File: config.mk
export PLATFORM = ihp-sg13g2
export DESIGN_NAME = snack_consumer
export DESIGN_NICKNAME = d
export VERILOG_FILES = /design/src/rtl/snack_consumer.sv
export SDC_FILE = /design/constraint.sdc
export NUM_CORES = 1
export LEC_CHECK = 0
export BUFFER_PORTS_ARGS = -buffer_cell sg13g2_buf_2
export CORE_ASPECT_RATIO = 1.75
export CORE_MARGIN = 25
export CORE_UTILIZATION = 33
export DETAILED_ROUTE_END_ITERATION = 16
export MAX_ROUTING_LAYER = Metal4
export SYNTH_ARGS = -nofsm -noshare
export SYNTH_HDL_FRONTEND = slang
export SYNTH_SLANG_ARGS = --single-unit
export TNS_END_PERCENT = 100
File: constraint.sdc
create_clock -name clk -period 2 [get_ports clk]
set_input_delay 0.2 -clock clk [delete_from_list [all_inputs] [get_ports clk]]
set_output_delay 0.2 -clock clk [all_outputs]
set_load 0.05 [all_outputs]
File: src/rtl/snack_consumer.sv
// snack_consumer: consumer end of the snack-placement interface.
// Once per frame it tests the pig bounding box against the snack box; a hit
// pulses new_round/eaten, bumps score (saturating) and pig_growth (capped at
// MAX_GROWTH), then ignores overlaps for COOLDOWN_FRAMES frames.
// Optional feature macro: SNACK_TIMEOUT_EN forces a respawn (new_round with
// eaten=0) after TIMEOUT_FRAMES frames in ARMED without a hit.
module snack_consumer #(
    parameter int PIG_SIZE        = 40,
    parameter int GROWTH_STEP     = 4,
    parameter int MAX_GROWTH      = 80,
    parameter int SCORE_W         = 8,
    parameter int COOLDOWN_FRAMES = 2,
    parameter int TIMEOUT_FRAMES  = 600
) (
    input  logic               clk,
    input  logic               rst,
    input  logic               start,
    input  logic               game_active,
    input  logic               frame_tick,
    input  logic [10:0]        pigX,
    input  logic [10:0]        pigY,
    input  logic [10:0]        posX,
    input  logic [10:0]        posY,
    input  logic [10:0]        posX_end,
    input  logic [10:0]        posY_end,
    output logic               new_round,
    output logic               eaten,
    output logic [10:0]        pig_growth,
    output logic [SCORE_W-1:0] score,
    output logic               cooling
);

    // A zero cooldown would let a held overlap fire on back-to-back frames.
    localparam int CD_EFF = (COOLDOWN_FRAMES < 1) ? 1 : COOLDOWN_FRAMES;
    localparam int CD_W   = $clog2(CD_EFF + 1);

    typedef enum logic [1:0] {S_IDLE, S_ARMED, S_EAT, S_COOLDOWN} state_t;

    state_t              r_state, w_state_next;
    logic                r_new_round, w_new_round_next;
    logic                r_eaten, w_eaten_next;
    logic                r_cooling, w_cooling_next;
    logic [10:0]         r_growth, w_growth_next;
    logic [SCORE_W-1:0]  r_score, w_score_next;
    logic [CD_W-1:0]     r_cd_cnt, w_cd_next;

    // 12-bit overlap arithmetic so the pig's far edge never wraps.
    logic [11:0] w_pig_end_x, w_pig_end_y, w_growth_sum;
    logic        w_hit, w_frame_hit;

    assign w_pig_end_x  = {1'b0, pigX} + 12'(PIG_SIZE) + {1'b0, r_growth};
    assign w_pig_end_y  = {1'b0, pigY} + 12'(PIG_SIZE) + {1'b0, r_growth};
    assign w_hit        = (pigX <= posX_end) && ({1'b0, posX} <= w_pig_end_x) &&
                          (pigY <= posY_end) && ({1'b0, posY} <= w_pig_end_y);
    assign w_frame_hit  = frame_tick && w_hit;
    assign w_growth_sum = {1'b0, r_growth} + 12'(GROWTH_STEP);

`ifdef SNACK_TIMEOUT_EN
    localparam int TO_W = $clog2(TIMEOUT_FRAMES + 1);
    localparam logic [TO_W-1:0] TO_LAST = TO_W'(TIMEOUT_FRAMES - 1);

    logic [TO_W-1:0] r_to_cnt, w_to_next;
    logic            w_timeout;

    // Fires on the TIMEOUT_FRAMES-th consecutive hitless frame; a hit on that frame wins.
    assign w_timeout = frame_tick && !w_hit && (r_to_cnt == TO_LAST);
`endif

    // State and registered outputs; active-low synchronous reset dominates.
    always_ff @(posedge clk) begin
        if (!rst) begin
            r_state     <= S_IDLE;
            r_new_round <= 1'b0;
            r_eaten     <= 1'b0;
            r_cooling   <= 1'b0;
            r_growth    <= '0;
            r_score     <= '0;
            r_cd_cnt    <= '0;
`ifdef SNACK_TIMEOUT_EN
            r_to_cnt    <= '0;
`endif
        end else begin
            r_state     <= w_state_next;
            r_new_round <= w_new_round_next;
            r_eaten     <= w_eaten_next;
            r_cooling   <= w_cooling_next;
            r_growth    <= w_growth_next;
            r_score     <= w_score_next;
            r_cd_cnt    <= w_cd_next;
`ifdef SNACK_TIMEOUT_EN
            r_to_cnt    <= w_to_next;
`endif
        end
    end

    // Next-state: game stop beats start, start beats a hit.
    always_comb begin
        w_state_next = r_state;
        if (!game_active) begin
            w_state_next = S_IDLE;
        end else if (start) begin
            w_state_next = S_ARMED;
        end else begin
            case (r_state)
                S_IDLE:     w_state_next = S_IDLE;
                S_ARMED: begin
                    if (w_frame_hit)
                        w_state_next = S_EAT;
`ifdef SNACK_TIMEOUT_EN
                    else if (w_timeout)
                        w_state_next = S_EAT;
`endif
                end
                S_EAT:      w_state_next = S_COOLDOWN;
                S_COOLDOWN: begin
                    if (frame_tick && (r_cd_cnt <= CD_W'(1)))
                        w_state_next = S_ARMED;
                end
                default:    w_state_next = S_IDLE;
            endcase
        end
    end

    // Next values of the registered outputs and counters.
    always_comb begin
        w_new_round_next = 1'b0;
        w_eaten_next     = 1'b0;
        w_cooling_next   = (w_state_next == S_COOLDOWN);
        w_growth_next    = r_growth;
        w_score_next     = r_score;
        w_cd_next        = r_cd_cnt;
`ifdef SNACK_TIMEOUT_EN
        w_to_next        = r_to_cnt;
`endif
        if (!game_active) begin
            // Score and growth hold so the final result stays visible.
            w_cd_next = '0;
`ifdef SNACK_TIMEOUT_EN
            w_to_next = '0;
`endif
        end else if (start) begin
            w_growth_next = '0;
            w_score_next  = '0;
            w_cd_next     = '0;
`ifdef SNACK_TIMEOUT_EN
            w_to_next     = '0;
`endif
        end else begin
            case (r_state)
                S_ARMED: begin
                    if (w_frame_hit) begin
                        w_new_round_next = 1'b1;
                        w_eaten_next     = 1'b1;
                        if (r_score != '1)
                            w_score_next = r_score + 1'b1;
                        if (w_growth_sum > 12'(MAX_GROWTH))
                            w_growth_next = 11'(MAX_GROWTH);
                        else
                            w_growth_next = w_growth_sum[10:0];
`ifdef SNACK_TIMEOUT_EN
                        w_to_next = '0;
                    end else if (w_timeout) begin
                        w_new_round_next = 1'b1;
                        w_to_next        = '0;
                    end else if (frame_tick) begin
                        w_to_next = r_to_cnt + 1'b1;
`endif
                    end
                end
                S_EAT: begin
                    w_cd_next = CD_W'(CD_EFF);
                end
                S_COOLDOWN: begin
                    if (frame_tick && (r_cd_cnt != '0))
                        w_cd_next = r_cd_cnt - 1'b1;
                end
                default: begin
`ifdef SNACK_TIMEOUT_EN
                    w_to_next = '0;
`endif
                end
            endcase
        end
    end

    assign new_round  = r_new_round;
    assign eaten      = r_eaten;
    assign cooling    = r_cooling;
    assign pig_growth = r_growth;
    assign score      = r_score;

endmodule

**Word level (Yosys, flattened, before mapping)**

Index checks and enable logic that the tools add are counted.

- Flip-flop bits (word level): 25
- Bits in latches: 0
- Bits in writable memories: 0
- Memory bits (read-only): 0
- Input port bits: 71
- Word-level logic and storage cells: 61
- Memories kept: 0

- Add/sub/neg operators: 7
- Multipliers: 0
- Div/mod/pow operators: 0
- Magnitude comparators: 6
- Eq/ne operators: 6
- Shift-type cells: 0
- Muxes and demuxes: 16
- Bitwise logic cells: 3
- Reductions and logical operators: 17

Operator list:

| kind | number |
|---|---|
| $mux W11 | 4 |
| $mux W8 | 4 |
| $add A11 B6 Y12 const B | 2 |
| $add A12 B11 Y12 | 2 |
| $le A11 B12 Y1 | 2 |
| $le A11 B11 Y1 | 2 |
| $add A11 B3 Y12 const B | 1 |
| $gt A12 B7 Y1 const B | 1 |
| $mux W2 | 5 |
| $reduce_bool A2 Y1 | 5 |
| $add A8 B1 Y8 const B | 1 |
| $ne A8 B8 Y1 const B | 1 |
| $pmux W2 S4 | 1 |
| $eq A2 B2 Y1 const B | 3 |
| $logic_and A1 B1 Y1 | 6 |
| $pmux W2 S2 | 1 |
| $reduce_and A4 Y1 | 1 |
| $reduce_or A4 Y1 | 1 |
| $not A1 Y1 | 3 |
| $reduce_and A3 Y1 | 1 |
| $reduce_or A3 Y1 | 1 |
| $eq A2 B1 Y1 const B | 1 |
| $le A2 B1 Y1 const B | 1 |
| $logic_not A2 Y1 | 1 |
| 4 further kinds | 4 |

**Longest topological paths before layout**

Gate-level depths: netlist of run 1.

- Depth after elaboration: 12
- Depth in mapped cells: 15
- Mapped depth without buffers: 11

**Least setup slack after synthesis of run 1**

OpenSTA, ideal clock, no wires.

- Kind: register -> register
- Start point: register r_growth[4] (netlist: pig_growth[4])
- End point: register r_state[0]
- Library setup time: 0.118 ns
- Arrival: 2.095 ns
- Required time: 1.882 ns
- Path slack: -0.213 ns
- Stages on the path, launching flop included: 15
- Period minus slack after synthesis: 2.213 ns
- Path through: dfrbpq_1 buf_16 xor2_1 mux2_1 or3_1 buf_4 a21oi_2 mux2_2 nor4_2 o21ai_1 a22oi_1 nor2_2 buf_8 o21ai_1 and3_1

- Longest elaborated chain between the ends: 10
- Elaborated cells between the ends (all ways): 12

Ends and longest elaborated chain:

| element | RTL line | RTL |
|---|---|---|
| from (decl) | 43 | `logic [10:0] r_growth, w_growth_next;` |
| from (signal assigned) | 87 | `r_growth <= w_growth_next;` |
| $add A12 B11 Y12 | 51 | `assign w_pig_end_x = {1'b0, pigX} + 12'(PIG_SIZE) + {1'b0, r_growth};` |
| $le A11 B12 Y1 | 53 | `assign w_hit = (pigX <= posX_end) && ({1'b0, posX} <= w_pig_end_x) &&` |
| $logic_and A1 B1 Y1 (2 in a row) | 53 |  |
| $logic_and A1 B1 Y1 (*) | 54 | `(pigY <= posY_end) && ({1'b0, posY} <= w_pig_end_y);` |
| $logic_and A1 B1 Y1 (*) | 55 | `assign w_frame_hit = frame_tick && w_hit;` |
| $mux W2 (*) | 107 | `if (w_frame_hit)` |
| $pmux W2 S4 (*) | 104 | `case (r_state)` |
| $mux W2 (*) | 101 | `end else if (start) begin` |
| $mux W2 (*) | 99 | `if (!game_active) begin` |
| to (signal assigned) | 83 | `r_state <= w_state_next;` |
| to (decl) | 39 | `state_t r_state, w_state_next;` |

Every way passes the cells marked *; elsewhere a longest branch is shown, timed or not.
A chain may end at the register's enable or synchronous reset.

**Worst setup path in the final report of run 1**

- Start point: register r_growth[4] (netlist: pig_growth[4])
- End point: register r_score[0] (netlist: score[0])

- Longest elaborated chain between the ends: 8
- Elaborated cells between the ends (all ways): 10

Ends and longest elaborated chain:

| element | RTL line | RTL |
|---|---|---|
| $add A12 B11 Y12 | 51 |  |
| $le A11 B12 Y1 | 53 |  |
| $logic_and A1 B1 Y1 (2 in a row) | 53 |  |
| $logic_and A1 B1 Y1 (*) | 54 |  |
| $logic_and A1 B1 Y1 (*) | 55 |  |
| $reduce_bool A2 Y1 (no line) (*) | -- |  |
| $reduce_and A4 Y1 (no line) (*) | -- |  |
| to (signal assigned) | 88 | `r_score <= w_score_next;` |
| to (decl) | 44 | `logic [SCORE_W-1:0] r_score, w_score_next;` |

Marks and branches as above.

==> results_dict.tcl, run 1 <==
set metrics [dict create \
    worstSetupPathType "flop to flop" \
    die_w_um 151.2 \
    root_buffer "buf_8" \
    grt_overflow 0 \
    antenna_left 0 \
    cts_hold_buf 0 \
    status "complete, but fails checks" \
    min_path_type "input pin to flop" \
    first_pass_iters 5 \
    drive_gt1_frac 0.2038 \
    via_per_inst 5.845 \
    finalClockSkew_ns 0.001515 \
    slowest_delay_ns 0.27 \
    avgRoutedWirePerCell_um 23.38 \
    drv_cap 0 \
    cts_tree "done" \
    clockBufferDepth 2 \
    fin_util 0.4177 \
    setup_slack_ns -0.1266 \
    worstPathRequired_ns 2.01 \
    p_leak_nw 660.9 \
    wl_metal4_um 654 \
    crit_slowest_cell "a221oi_1" \
    hold_violations 0 \
    violations "setup timing" \
    worst_pin_slew_ns 0.3110 \
    drtIter0Drc 276 \
    grt_pass1_wl_um 24060 \
    cp_data_arrival_time_ns 2.14 \
    numCtsBuffers 5 \
    synthCells 504 \
    core_region_area_um2 17440 \
    path_delay_family "simple AND/OR/NAND/NOR gates" \
    cp.buffers_inverters 5 \
    max-slew-margin-rel 0.8760 \
    power_density_nw_per_um2 157.9 \
    start_util 0.3389 \
    h-tree-depth 2 \
    pin_count 93 \
    nNetsFinal 747 \
    via_count 3957 \
    finalCritPeriodShare 1.063 \
    ys_seq_elements 19 \
    ys_seq_area_frac 0.1575 \
    clkTransAtPathRegs_ns 0.02 \
    gr-usage-all-layers 0.08402 \
    antenna_found_initial 0 \
    yosysWarnings 1 \
    timing.rr.start "pig_growth[4]" \
    setup_viol 16 \
    numClockSinks 19 \
    worstSetupStartpointType "flop" \
    synthToLayoutAreaGrowth_pct 23.27 \
    dpl_cell_area_um2 6989 \
    num_rows 46 \
    hp-start "rst" \
    syn_area_per_cell_um2 11.73 \
    peakVddDrop_v 0.003332 \
    antennaDiodeCount 0 \
    grt_pass1_vias 3743 \
    stdcell_area_um2 7287 \
    fin_crit_ns 2.127 \
    hpwl_um 13610 \
    route.metal3.wl_um 6247 \
    worstPathMaxFanout 5 \
    syn_area_um2 5911 \
    drv_fanout 0 \
    insertion_delay_ns 0.14 \
    rsz0062_at_grt "true" \
    cp_cell_sequence "buf_8 -> buf_8 -> and4_2 -> a221oi_1 -> buf_2 -> nand3b_1 -> mux2_1 -> nand4_1 -> a221oi_1 -> a22oi_1 -> buf_8 -> buf_1 -> nor3_2 -> nand3b_1 -> nand3b_1" \
    clock.fmax_ghz 0.4702 \
    die_h_um 227.1 \
    drc 0 \
    dp_cells 661 \
    instances_no_fill 677 \
    worstSetupStartpoint "pig_growth[4]" \
    num_tap_cells 0 \
    grt_max_degree 9 \
    wl_um 15830 \
    portBuffers 86 \
    maxSlewViolCount 0 \
    dieArea_um2 34330 \
    cp-end-kind "flop" \
    yosysUniqueCellTypes 41 \
    route.layer.metal2.wl_um 8924 \
    r2r_slack_ns -0.13 \
    place_congestion 0.6931 \
]
[power breakdown]
part,switching (mW),internal [mW]
logic,0.183,0.151
clock network,0.103,0.197
registers,0.000635,0.516
total,0.286,0.864
[synthesized netlist by cell type (all sizes together)]
master | number | area, um^2
xor2 | 7 | 101.6
a22oi | 10 | 108.5
and4 | 5 | 74.39
nand3 | 26 | 235.9
nor4 | 9 | 119.8
and2 | 13 | 117.9
a21o | 11 | 139.7
nand2 | 39 | 290.3
nand4 | 9 | 97.98
nor3 | 14 | 134.3
or2 | 6 | 54.43
a221oi | 18 | 261.3
mux2 | 15 | 277.6
nand2b | 30 | 272.2
or4 | 4 | 59.88
and3 | 7 | 88.91
nor2b | 19 | 172.4
tielo | 1 | 7.258
xnor2 | 18 | 261.3
a21oi | 48 | 451.8
tiehi | 1 | 7.258
nor2 | 43 | 323.0
buf | 41 | 604.2
inv | 40 | 219.5
o21ai | 41 | 372.0
nand3b | 9 | 114.3
or3 | 1 | 12.70
dfrbpq | 19 | 930.8
[path summary, 6_finish.rpt]
check | endpoint | cells after the start
max | score[0] | 15
min | r_state[0] | 2
max reg2reg | score[0] | 15
min reg2reg | r_cd_cnt[0] | 2
[logic make-up after synthesis]
| group | after synthesis | synth area share |
|---|---|---|
| AOI/OAI and AO/OA | 128 | 0.2255 |
| xor gates and xnor gates | 25 | 0.06139 |
| buffers and inverters | 81 | 0.1394 |
| DFF | 19 | 0.1575 |
| muxes | 15 | 0.04696 |
| other | 2 | 0.002456 |
| and+or+nand+nor | 234 | 0.3668 |
[repair_timing]
item,4_1_cts,5_1_grt
pin swaps,18,9
endpoints found under the setup margin,15,16
setup buffers,6,3
gates resized for setup,11,8
[metal layers]
layer,vias up,share of wire,GRT usage
Metal4,0,0.041,0.002379
Metal5,-,0,-
Metal1,2074,-,-
Metal3,117,0.39,0.08488
Metal2,1766,0.56,0.1646
[cell type report]
cell class,count,area (um^2)
clock buffer,7,132.5
clock inverter,1,5.443
fill,1174,10160
inverter,40,219.5
multi-input combinational,402,4206
sequential,19,939.9
tie,25,181.4
timing repair buffer,183,1602
[metrics by stage]
| stage | setup TNS, ns | power, mW | hold slack [ns] | setup slack, ns |
|---|---|---|---|---|
| 3_5_place_dp | -1.485 | 0.8419 | 0.2890 | -0.1529 |
| 4_1_cts | -0.6925 | 1.148 | 0.2393 | -0.07136 |
| 2_1_floorplan | -0.05777 | 0.7357 | 0.2684 | -0.05551 |
| 6_report | -1.541 | 1.150 | 0.2458 | -0.1266 |
| 5_1_grt | -3.140 | 1.203 | 0.2499 | -0.2533 |
| 3_3_place_gp | -0.5239 | 0.8326 | 0.2821 | -0.07167 |
[registers in the layout (all words and copies together) (netlist names)]
signal / cells
eaten: 1
cooling: 1
score: 8
pig_growth: 5
r_state: 2
r_cd_cnt: 2
[placed cells by master, fill, tap and decap left out, types with 12 or more instances in the layout]
| cell | synthesis | routed |
|---|---|---|
| a21oi_1 | 45 | 37 |
| a221oi_1 | 18 | 18 |
| and2_1 | 13 | 13 |
| buf_1 | 20 | 85 |
| buf_2 | 3 | 93 |
| dfrbpq_1 | 19 | 14 |
| inv_1 | 39 | 40 |
| mux2_1 | 12 | 12 |
| nand2_1 | 37 | 37 |
| nand2b_1 | 30 | 30 |
| nand3_1 | 26 | 26 |
| nor2_1 | 40 | 40 |
| nor2b_1 | 19 | 19 |
| nor3_1 | 13 | 12 |
| o21ai_1 | 41 | 41 |
| tiehi | 1 | 19 |
| xnor2_1 | 18 | 18 |
[worst reg2reg max path: stages (launching register included)]
cell and delay, ns:
dfrbpq_2 0.19, buf_8 0.09, buf_8 0.07, and4_2 0.09
a221oi_1 0.27, buf_2 0.17, nand3b_1 0.07, mux2_1 0.11
nand4_1 0.11, a221oi_1 0.16, a22oi_1 0.11, buf_8 0.11
buf_1 0.07, nor3_2 0.16, nand3b_1 0.13, nand3b_1 0.08
Power figures use the tool's default switching activity.
==> inputs of run 2 (changes only) <==
--- a/config.mk
+++ b/config.mk
@@ -5,6 +5,7 @@
 export SDC_FILE = /design/constraint.sdc
 export NUM_CORES = 1
 export LEC_CHECK = 0
+export ABC_AREA = 1
 export BUFFER_PORTS_ARGS = -buffer_cell sg13g2_buf_2
 export CORE_ASPECT_RATIO = 1.75
 export CORE_MARGIN = 25
==> results_dict.tcl, run 2 <==
set metrics [dict create \
    cpMostUsedCell "nand2_2" \
    final_common_cell "buf_2" \
    yosysWarnings 1 \
    drc 0 \
    start_util 0.3382 \
    core_region_area_um2 13210 \
    combPwrFrac 0.310 \
    die_w_um 138.0 \
    first_pass_iters 4 \
    gr-usage-all-layers 0.07097 \
    peakVddDrop_v 0.004440 \
    grt_pass1_wl_um 16450 \
    fin_tns_setup_ns 0 \
    worstSetupStartpointType "flop" \
    worstSetupPathType "flop to flop" \
    drtIter0Drc 122 \
    power_density_nw_per_um2 211.4 \
    route.metal3.wl_um 4330 \
    grt_max_degree 8 \
    nNetsFinal 633 \
    timing.rr.start "pig_growth[5]" \
    drive_gt1_frac 0.2816 \
    numClockSinks 19 \
    die_h_um 203.9 \
    finalCritPeriodShare 0.9668 \
    place_congestion 0.6680 \
    numCtsBuffers 5 \
    hpwl_um 9908 \
    p_leak_nw 480.8 \
    portBuffers 86 \
    crit-reg2reg-capture "score[0]" \
    synthToLayoutAreaGrowth_pct 27.86 \
    hold_path_depth 3 \
    reg2reg_depth 21 \
    synthTopCellsByCount "79 x nand2_1, 77 x inv_1, 59 x nor2_1" \
    worst_pin_slew_ns 0.2752 \
    via_per_inst 4.954 \
    power.internal_mw 0.8796 \
    path_delay_family "simple AND/OR/NAND/NOR gates" \
    finalClockSkew_ns 0.002753 \
    status "finished clean" \
    p_switching_mw 0.3271 \
    dp_cells 539 \
    slowest_delay_ns 0.21 \
    via_count 2779 \
    hold_violations 0 \
    swShare 0.2710 \
    min_delay_worst_endpoint "r_state[0]" \
    grt_pass1_vias 2643 \
    worstPathRequired_ns 2.02 \
    netlist.top_cell.by_area "dfrbpq_1" \
    setup_viol 0 \
    drv_cap 0 \
    synth_top_area_frac 0.2084 \
    worstSetupStartpoint "pig_growth[5]" \
    yosysMostFrequentCell "nand2_1" \
    instances_no_fill 561 \
    clkPwrFrac 0.242 \
    antennaDiodeCount 0 \
    maxSlewViolCount 0 \
    pwr-share-seq 0.448 \
    fin_crit_ns 1.934 \
    max-slew-margin-rel 0.8902 \
    r2r_slack_ns 0.07 \
    yosysUniqueCellTypes 31 \
    wl_metal4_um 249 \
    synthCells 433 \
    cp_cell_sequence "xnor2_1 -> xnor2_1 -> nand3_1 -> nand2_2 -> nand3_1 -> nand2_2 -> nand2_2 -> nand2_2 -> nand2_2 -> nor2_2 -> nor2_2 -> nand2_2 -> nand2_2 -> a21oi_2 -> nand3_1 -> nand2_2 -> nand2_2 -> buf_8 -> nand2_2 -> nand2_2 -> nor2b_2" \
    fill_cells 925 \
    layout_common_cells "88 x buf_2, 77 x inv_1, 69 x nand2_1" \
    crit_slowest_cell "dfrbpq_2" \
    cp_data_arrival_time_ns 1.96 \
    syn_area_um2 4467 \
    clkTransAtPathRegs_ns 0.03 \
    h-tree-depth 2 \
    yosys_most_used_dff "dfrbpq_1" \
    cp.buffers_inverters 1 \
    route.layer.metal2.wl_um 6734 \
    drv_fanout 0 \
    grt_overflow 0 \
    clockBufferDepth 2 \
    synth.area.top_cells "dfrbpq_1 21%, nand2_1 13%, nor2_1 9.6%" \
    antenna_left 0 \
    dieArea_um2 28130 \
    num_tap_cells 0 \
    hp-start "game_active" \
    ys_seq_area_frac 0.2084 \
    clock.fmax_ghz 0.5172 \
    num_rows 40 \
    cts_tree "done" \
    wl_um 11310 \
    cp-end-kind "flop" \
    antenna_found_initial 0 \
    largest_register_ffs 8 \
    worstPathMaxFanout 7 \
    min_path_type "input pin to flop" \
    ys_seq_elements 19 \
    avgRoutedWirePerCell_um 20.17 \
    root_buffer "buf_8" \
    pin_count 93 \
    cts_hold_buf 0 \
    insertion_delay_ns 0.14 \
    syn_area_per_cell_um2 10.32 \
    rsz0062_at_grt "true" \
]
-- run 2: changes by cell type after synthesis, sizes merged, moves of 10 or more --
| cell | before | now |
|---|---|---|
| nand2 | 39 | 94 |
| inv | 40 | 79 |
| o21ai | 41 | 13 |
| buf | 41 | 14 |
| nor2 | 43 | 62 |
| a221oi | 18 | 0 |
| nand2b | 30 | 14 |
| mux2 | 15 | 0 |
| a21oi | 48 | 35 |
| a21o | 11 | 1 |
| and2 | 13 | 3 |
-- run 2: per-stage QoR --
step	setup WS (ns)	cell area, um^2	total power, mW	hold slack (ns)	util
after floorplan	0.01051	4634	0.7871	0.2850	-
after global placement	0.02174	5336	0.8864	0.3009	0.4040
after detailed placement	-0.03104	5336	0.8921	0.3019	0.4040
after CTS	0.01837	5478	1.189	0.2447	0.4147
after global routing	-0.1060	5712	1.268	0.2561	0.4324
final	0.06635	5712	1.207	0.2481	0.4324
-- run 2: timing repair --
item                                    4_1_cts  5_1_grt
endpoints found under the setup margin        8       15
gates resized for setup                       3       29
pin swaps                                     1       17
setup buffers                                 1       15
cloned                                        0        0
-- run 2: worst register-to-register path, stage delays in order (launching register included) --
cell and delay, ns:
dfrbpq_2 0.21, xnor2_1 0.15, xnor2_1 0.14, nand3_1 0.13, nand2_2 0.05, nand3_1 0.11
nand2_2 0.07, nand2_2 0.06, nand2_2 0.04, nand2_2 0.07, nor2_2 0.06, nor2_2 0.04
nand2_2 0.03, nand2_2 0.05, a21oi_2 0.07, nand3_1 0.12, nand2_2 0.10, nand2_2 0.08
buf_8 0.10, nand2_2 0.04, nand2_2 0.05, nor2b_2 0.05
-- run 2: cell type report --
class	count	area, um^2	area share
multi-input cells	319	3012	0.5273
repair buffers	113	1020	0.1785
flip-flops and latches	19	939.9	0.1645
inverters	79	435.5	0.07624
tie cells	25	181.4	0.03177
clock buffers	5	117.9	0.02065
clock inverters	1	5.443	0.0009530
-- run 2: power groups by stage --
stage                     sequential (mW)  combinational [mW]  clock, mW
after floorplan                     0.561               0.226          0
after detailed placement            0.544               0.349          0
final                               0.540               0.374      0.293
after CTS                           0.540               0.351      0.298
after global placement              0.543               0.343          0
after global routing                0.541               0.413      0.313
-- run 2: cell families after synthesis --
logic type	count (synthesis)	synth area share
simple gates	231	0.4359
flops	19	0.2084
other cells	2	0.003250
compound gates	65	0.1453
xor+xnor	23	0.07475
buf+inv	93	0.1324
-- run 2: metal layers --
metal   up-vias  track usage  part of all wire
Metal1     1592            -                 -
Metal2     1129       0.1420              0.60
Metal3       58      0.07077              0.38
Metal4        0    0.0001599             0.022
Metal5        -            -                 0
-- run 2: worst max path at each step --
stage / endpoint / slack, ns / cells after the start
finish: score[0] / 0.07 / 21
global route: score[3] / -0.11 / 20
CTS: score[3] / 0.02 / 18
detailed placement: pig_growth[2] / -0.03 / 17
global placement: r_state[1] / 0.02 / 16
floorplan: score[0] / 0.01 / 16
==> inputs of run 3 (changes only) <==
--- a/config.mk
+++ b/config.mk
@@ -12,6 +12,7 @@
 export CORE_UTILIZATION = 33
 export DETAILED_ROUTE_END_ITERATION = 16
 export MAX_ROUTING_LAYER = Metal4
+export REMOVE_ABC_BUFFERS = 1
 export SYNTH_ARGS = -nofsm -noshare
 export SYNTH_HDL_FRONTEND = slang
 export SYNTH_SLANG_ARGS = --single-unit
==> results_dict.tcl, run 3 (synthesis results as in run 2) <==
set metrics [dict create \
    worstPathRequired_ns 2.02 \
    nNetsFinal 636 \
    drv_fanout 0 \
    grt_pass1_vias 2712 \
    layout_common_cells "89 x buf_2, 78 x inv_1, 61 x nand2_1" \
    core_region_area_um2 13210 \
    hold_ws_ns 0.2286 \
    antenna_left 0 \
    hold_path_depth 2 \
    hpwl_um 10330 \
    largest_register_ffs 8 \
    drtIter0Drc 110 \
    cp-end-kind "flop" \
    setup_viol 0 \
    fin_crit_ns 1.964 \
    stdcell_area_um2 5764 \
    worst_pin_slew_ns 0.2029 \
    die_w_um 138.0 \
    finalClockSkew_ns 0.002648 \
    num_tap_cells 0 \
    p_leak_nw 477.6 \
    pin_count 93 \
    via_count 2813 \
    root_buffer "buf_8" \
    reg2reg_depth 18 \
    antenna_found_initial 0 \
    dpl_cell_area_um2 5336 \
    finalCritPeriodShare 0.9820 \
    die_h_um 203.9 \
    worstSetupPathType "flop to flop" \
    num_rows 40 \
    avgRoutedWirePerCell_um 21.01 \
    dieArea_um2 28130 \
    cts_hold_buf 0 \
    numClockSinks 19 \
    worstPathMaxFanout 7 \
    hp-start "start" \
    status "finished clean" \
    insertion_delay_ns 0.14 \
    antennaDiodeCount 0 \
    grt_overflow 0 \
    power_density_nw_per_um2 211.7 \
    crit-reg2reg-capture "score[5]" \
    min_delay_worst_endpoint "eaten" \
    peakVddDrop_v 0.006965 \
    clkTransAtPathRegs_ns 0.03 \
    setup_slack_ns 0.03603 \
    place_congestion 0.6617 \
    via_per_inst 4.988 \
    min_path_type "input pin to flop" \
    first_pass_iters 4 \
    fin_util 0.4364 \
    final_common_cell "buf_2" \
    numCtsBuffers 5 \
    clock.fmax_ghz 0.5092 \
    grt_pass1_wl_um 17570 \
    cp_data_arrival_time_ns 1.98 \
    maxSlewViolCount 0 \
    drc 0 \
    fin_tns_setup_ns 0 \
    synthToLayoutAreaGrowth_pct 29.04 \
    rsz0062_at_grt "true" \
    worstSetupStartpoint "pig_growth[5]" \
    r2r_slack_ns 0.04 \
    wl_um 11850 \
    pre_cts_ws_ns -0.02184 \
    hold_violations 0 \
    max-slew-margin-rel 0.9191 \
    timing.rr.start "pig_growth[5]" \
    h-tree-depth 2 \
    drv_cap 0 \
    cts_tree "done" \
    clockBufferDepth 2 \
    portBuffers 86 \
    start_util 0.3382 \
    grt_max_degree 9 \
    worstSetupStartpointType "flop" \
    gr-usage-all-layers 0.07680 \
    drive_gt1_frac 0.2890 \
]
[run 3: cell types whose count changed in the layout (fill, tap and decap cells not counted), sizes merged]
cell,change
buf,+3
[run 3: through the flow]
| step | total power, mW | instances |
|---|---|---|
| after detailed placement | 0.8951 | 539 |
| final | 1.220 | 564 |
| after floorplan | 0.7754 | 442 |
| after global placement | 0.8871 | 539 |
| after CTS | 1.194 | 548 |
| after global routing | 1.286 | 564 |
[run 3: power breakdown]
group          internal (mW)  total, mW  switching (mW)
clock network          0.186      0.291           0.105
registers              0.532      0.540         0.00784
logic                  0.168      0.390           0.222
[run 3: layer usage]
| layer | share of wire | vias up | GRT usage | wire length, um |
|---|---|---|---|---|
| Metal5 | 0 | - | - | 0 |
| Metal4 | 0.023 | 0 | 0 | 276 |
| Metal3 | 0.37 | 47 | 0.07412 | 4334 |
| Metal2 | 0.61 | 1164 | 0.1571 | 7239 |
| Metal1 | - | 1602 | - | - |
[run 3: area by class of cell]
type	instances	area [um^2]
inverters	79	433.6
multi-input cells	319	3035
flip-flops and latches	19	938.0
fillers	928	7444
tie cells	25	181.4
repair buffers	116	1052
clock inverters	1	5.443
clock buffers	5	117.9
[run 3: worst max-delay path by stage]
stage | endpoint | slack [ns] | cells after the start
final | score[5] | 0.04 | 18
after global routing | score[0] | -0.12 | 21
after CTS | pig_growth[2] | 0.01 | 17
after detailed placement | pig_growth[2] | -0.02 | 17
after global placement | pig_growth[4] | 0.03 | 17
after floorplan | score[1] | -0.04 | 16
[run 3: worst max-delay path, stage by stage, from the launching register on]
cell,delay (ns)
dfrbpq_2,0.22
xnor2_1,0.15
xnor2_1,0.14
buf_1,0.10
nor2b_2,0.10
nand2_2,0.05
nand2_2,0.05
a21oi_2,0.08
nand2b_2,0.13
xnor2_1,0.11
a21oi_1,0.09
nand2_1,0.07
nand2_2,0.04
nand3_1,0.10
nand2_2,0.11
nand2_2,0.09
buf_8,0.10
nand2_2,0.03
nor2b_2,0.10
[run 3: repair_timing]
| item | 4_1_cts | 5_1_grt |
|---|---|---|
| setup endpoints to repair | 7 | 14 |
| cloned | 0 | 0 |
| setup buffers | 3 | 16 |
| resized for setup | 3 | 34 |
| pin swaps | 2 | 24 |
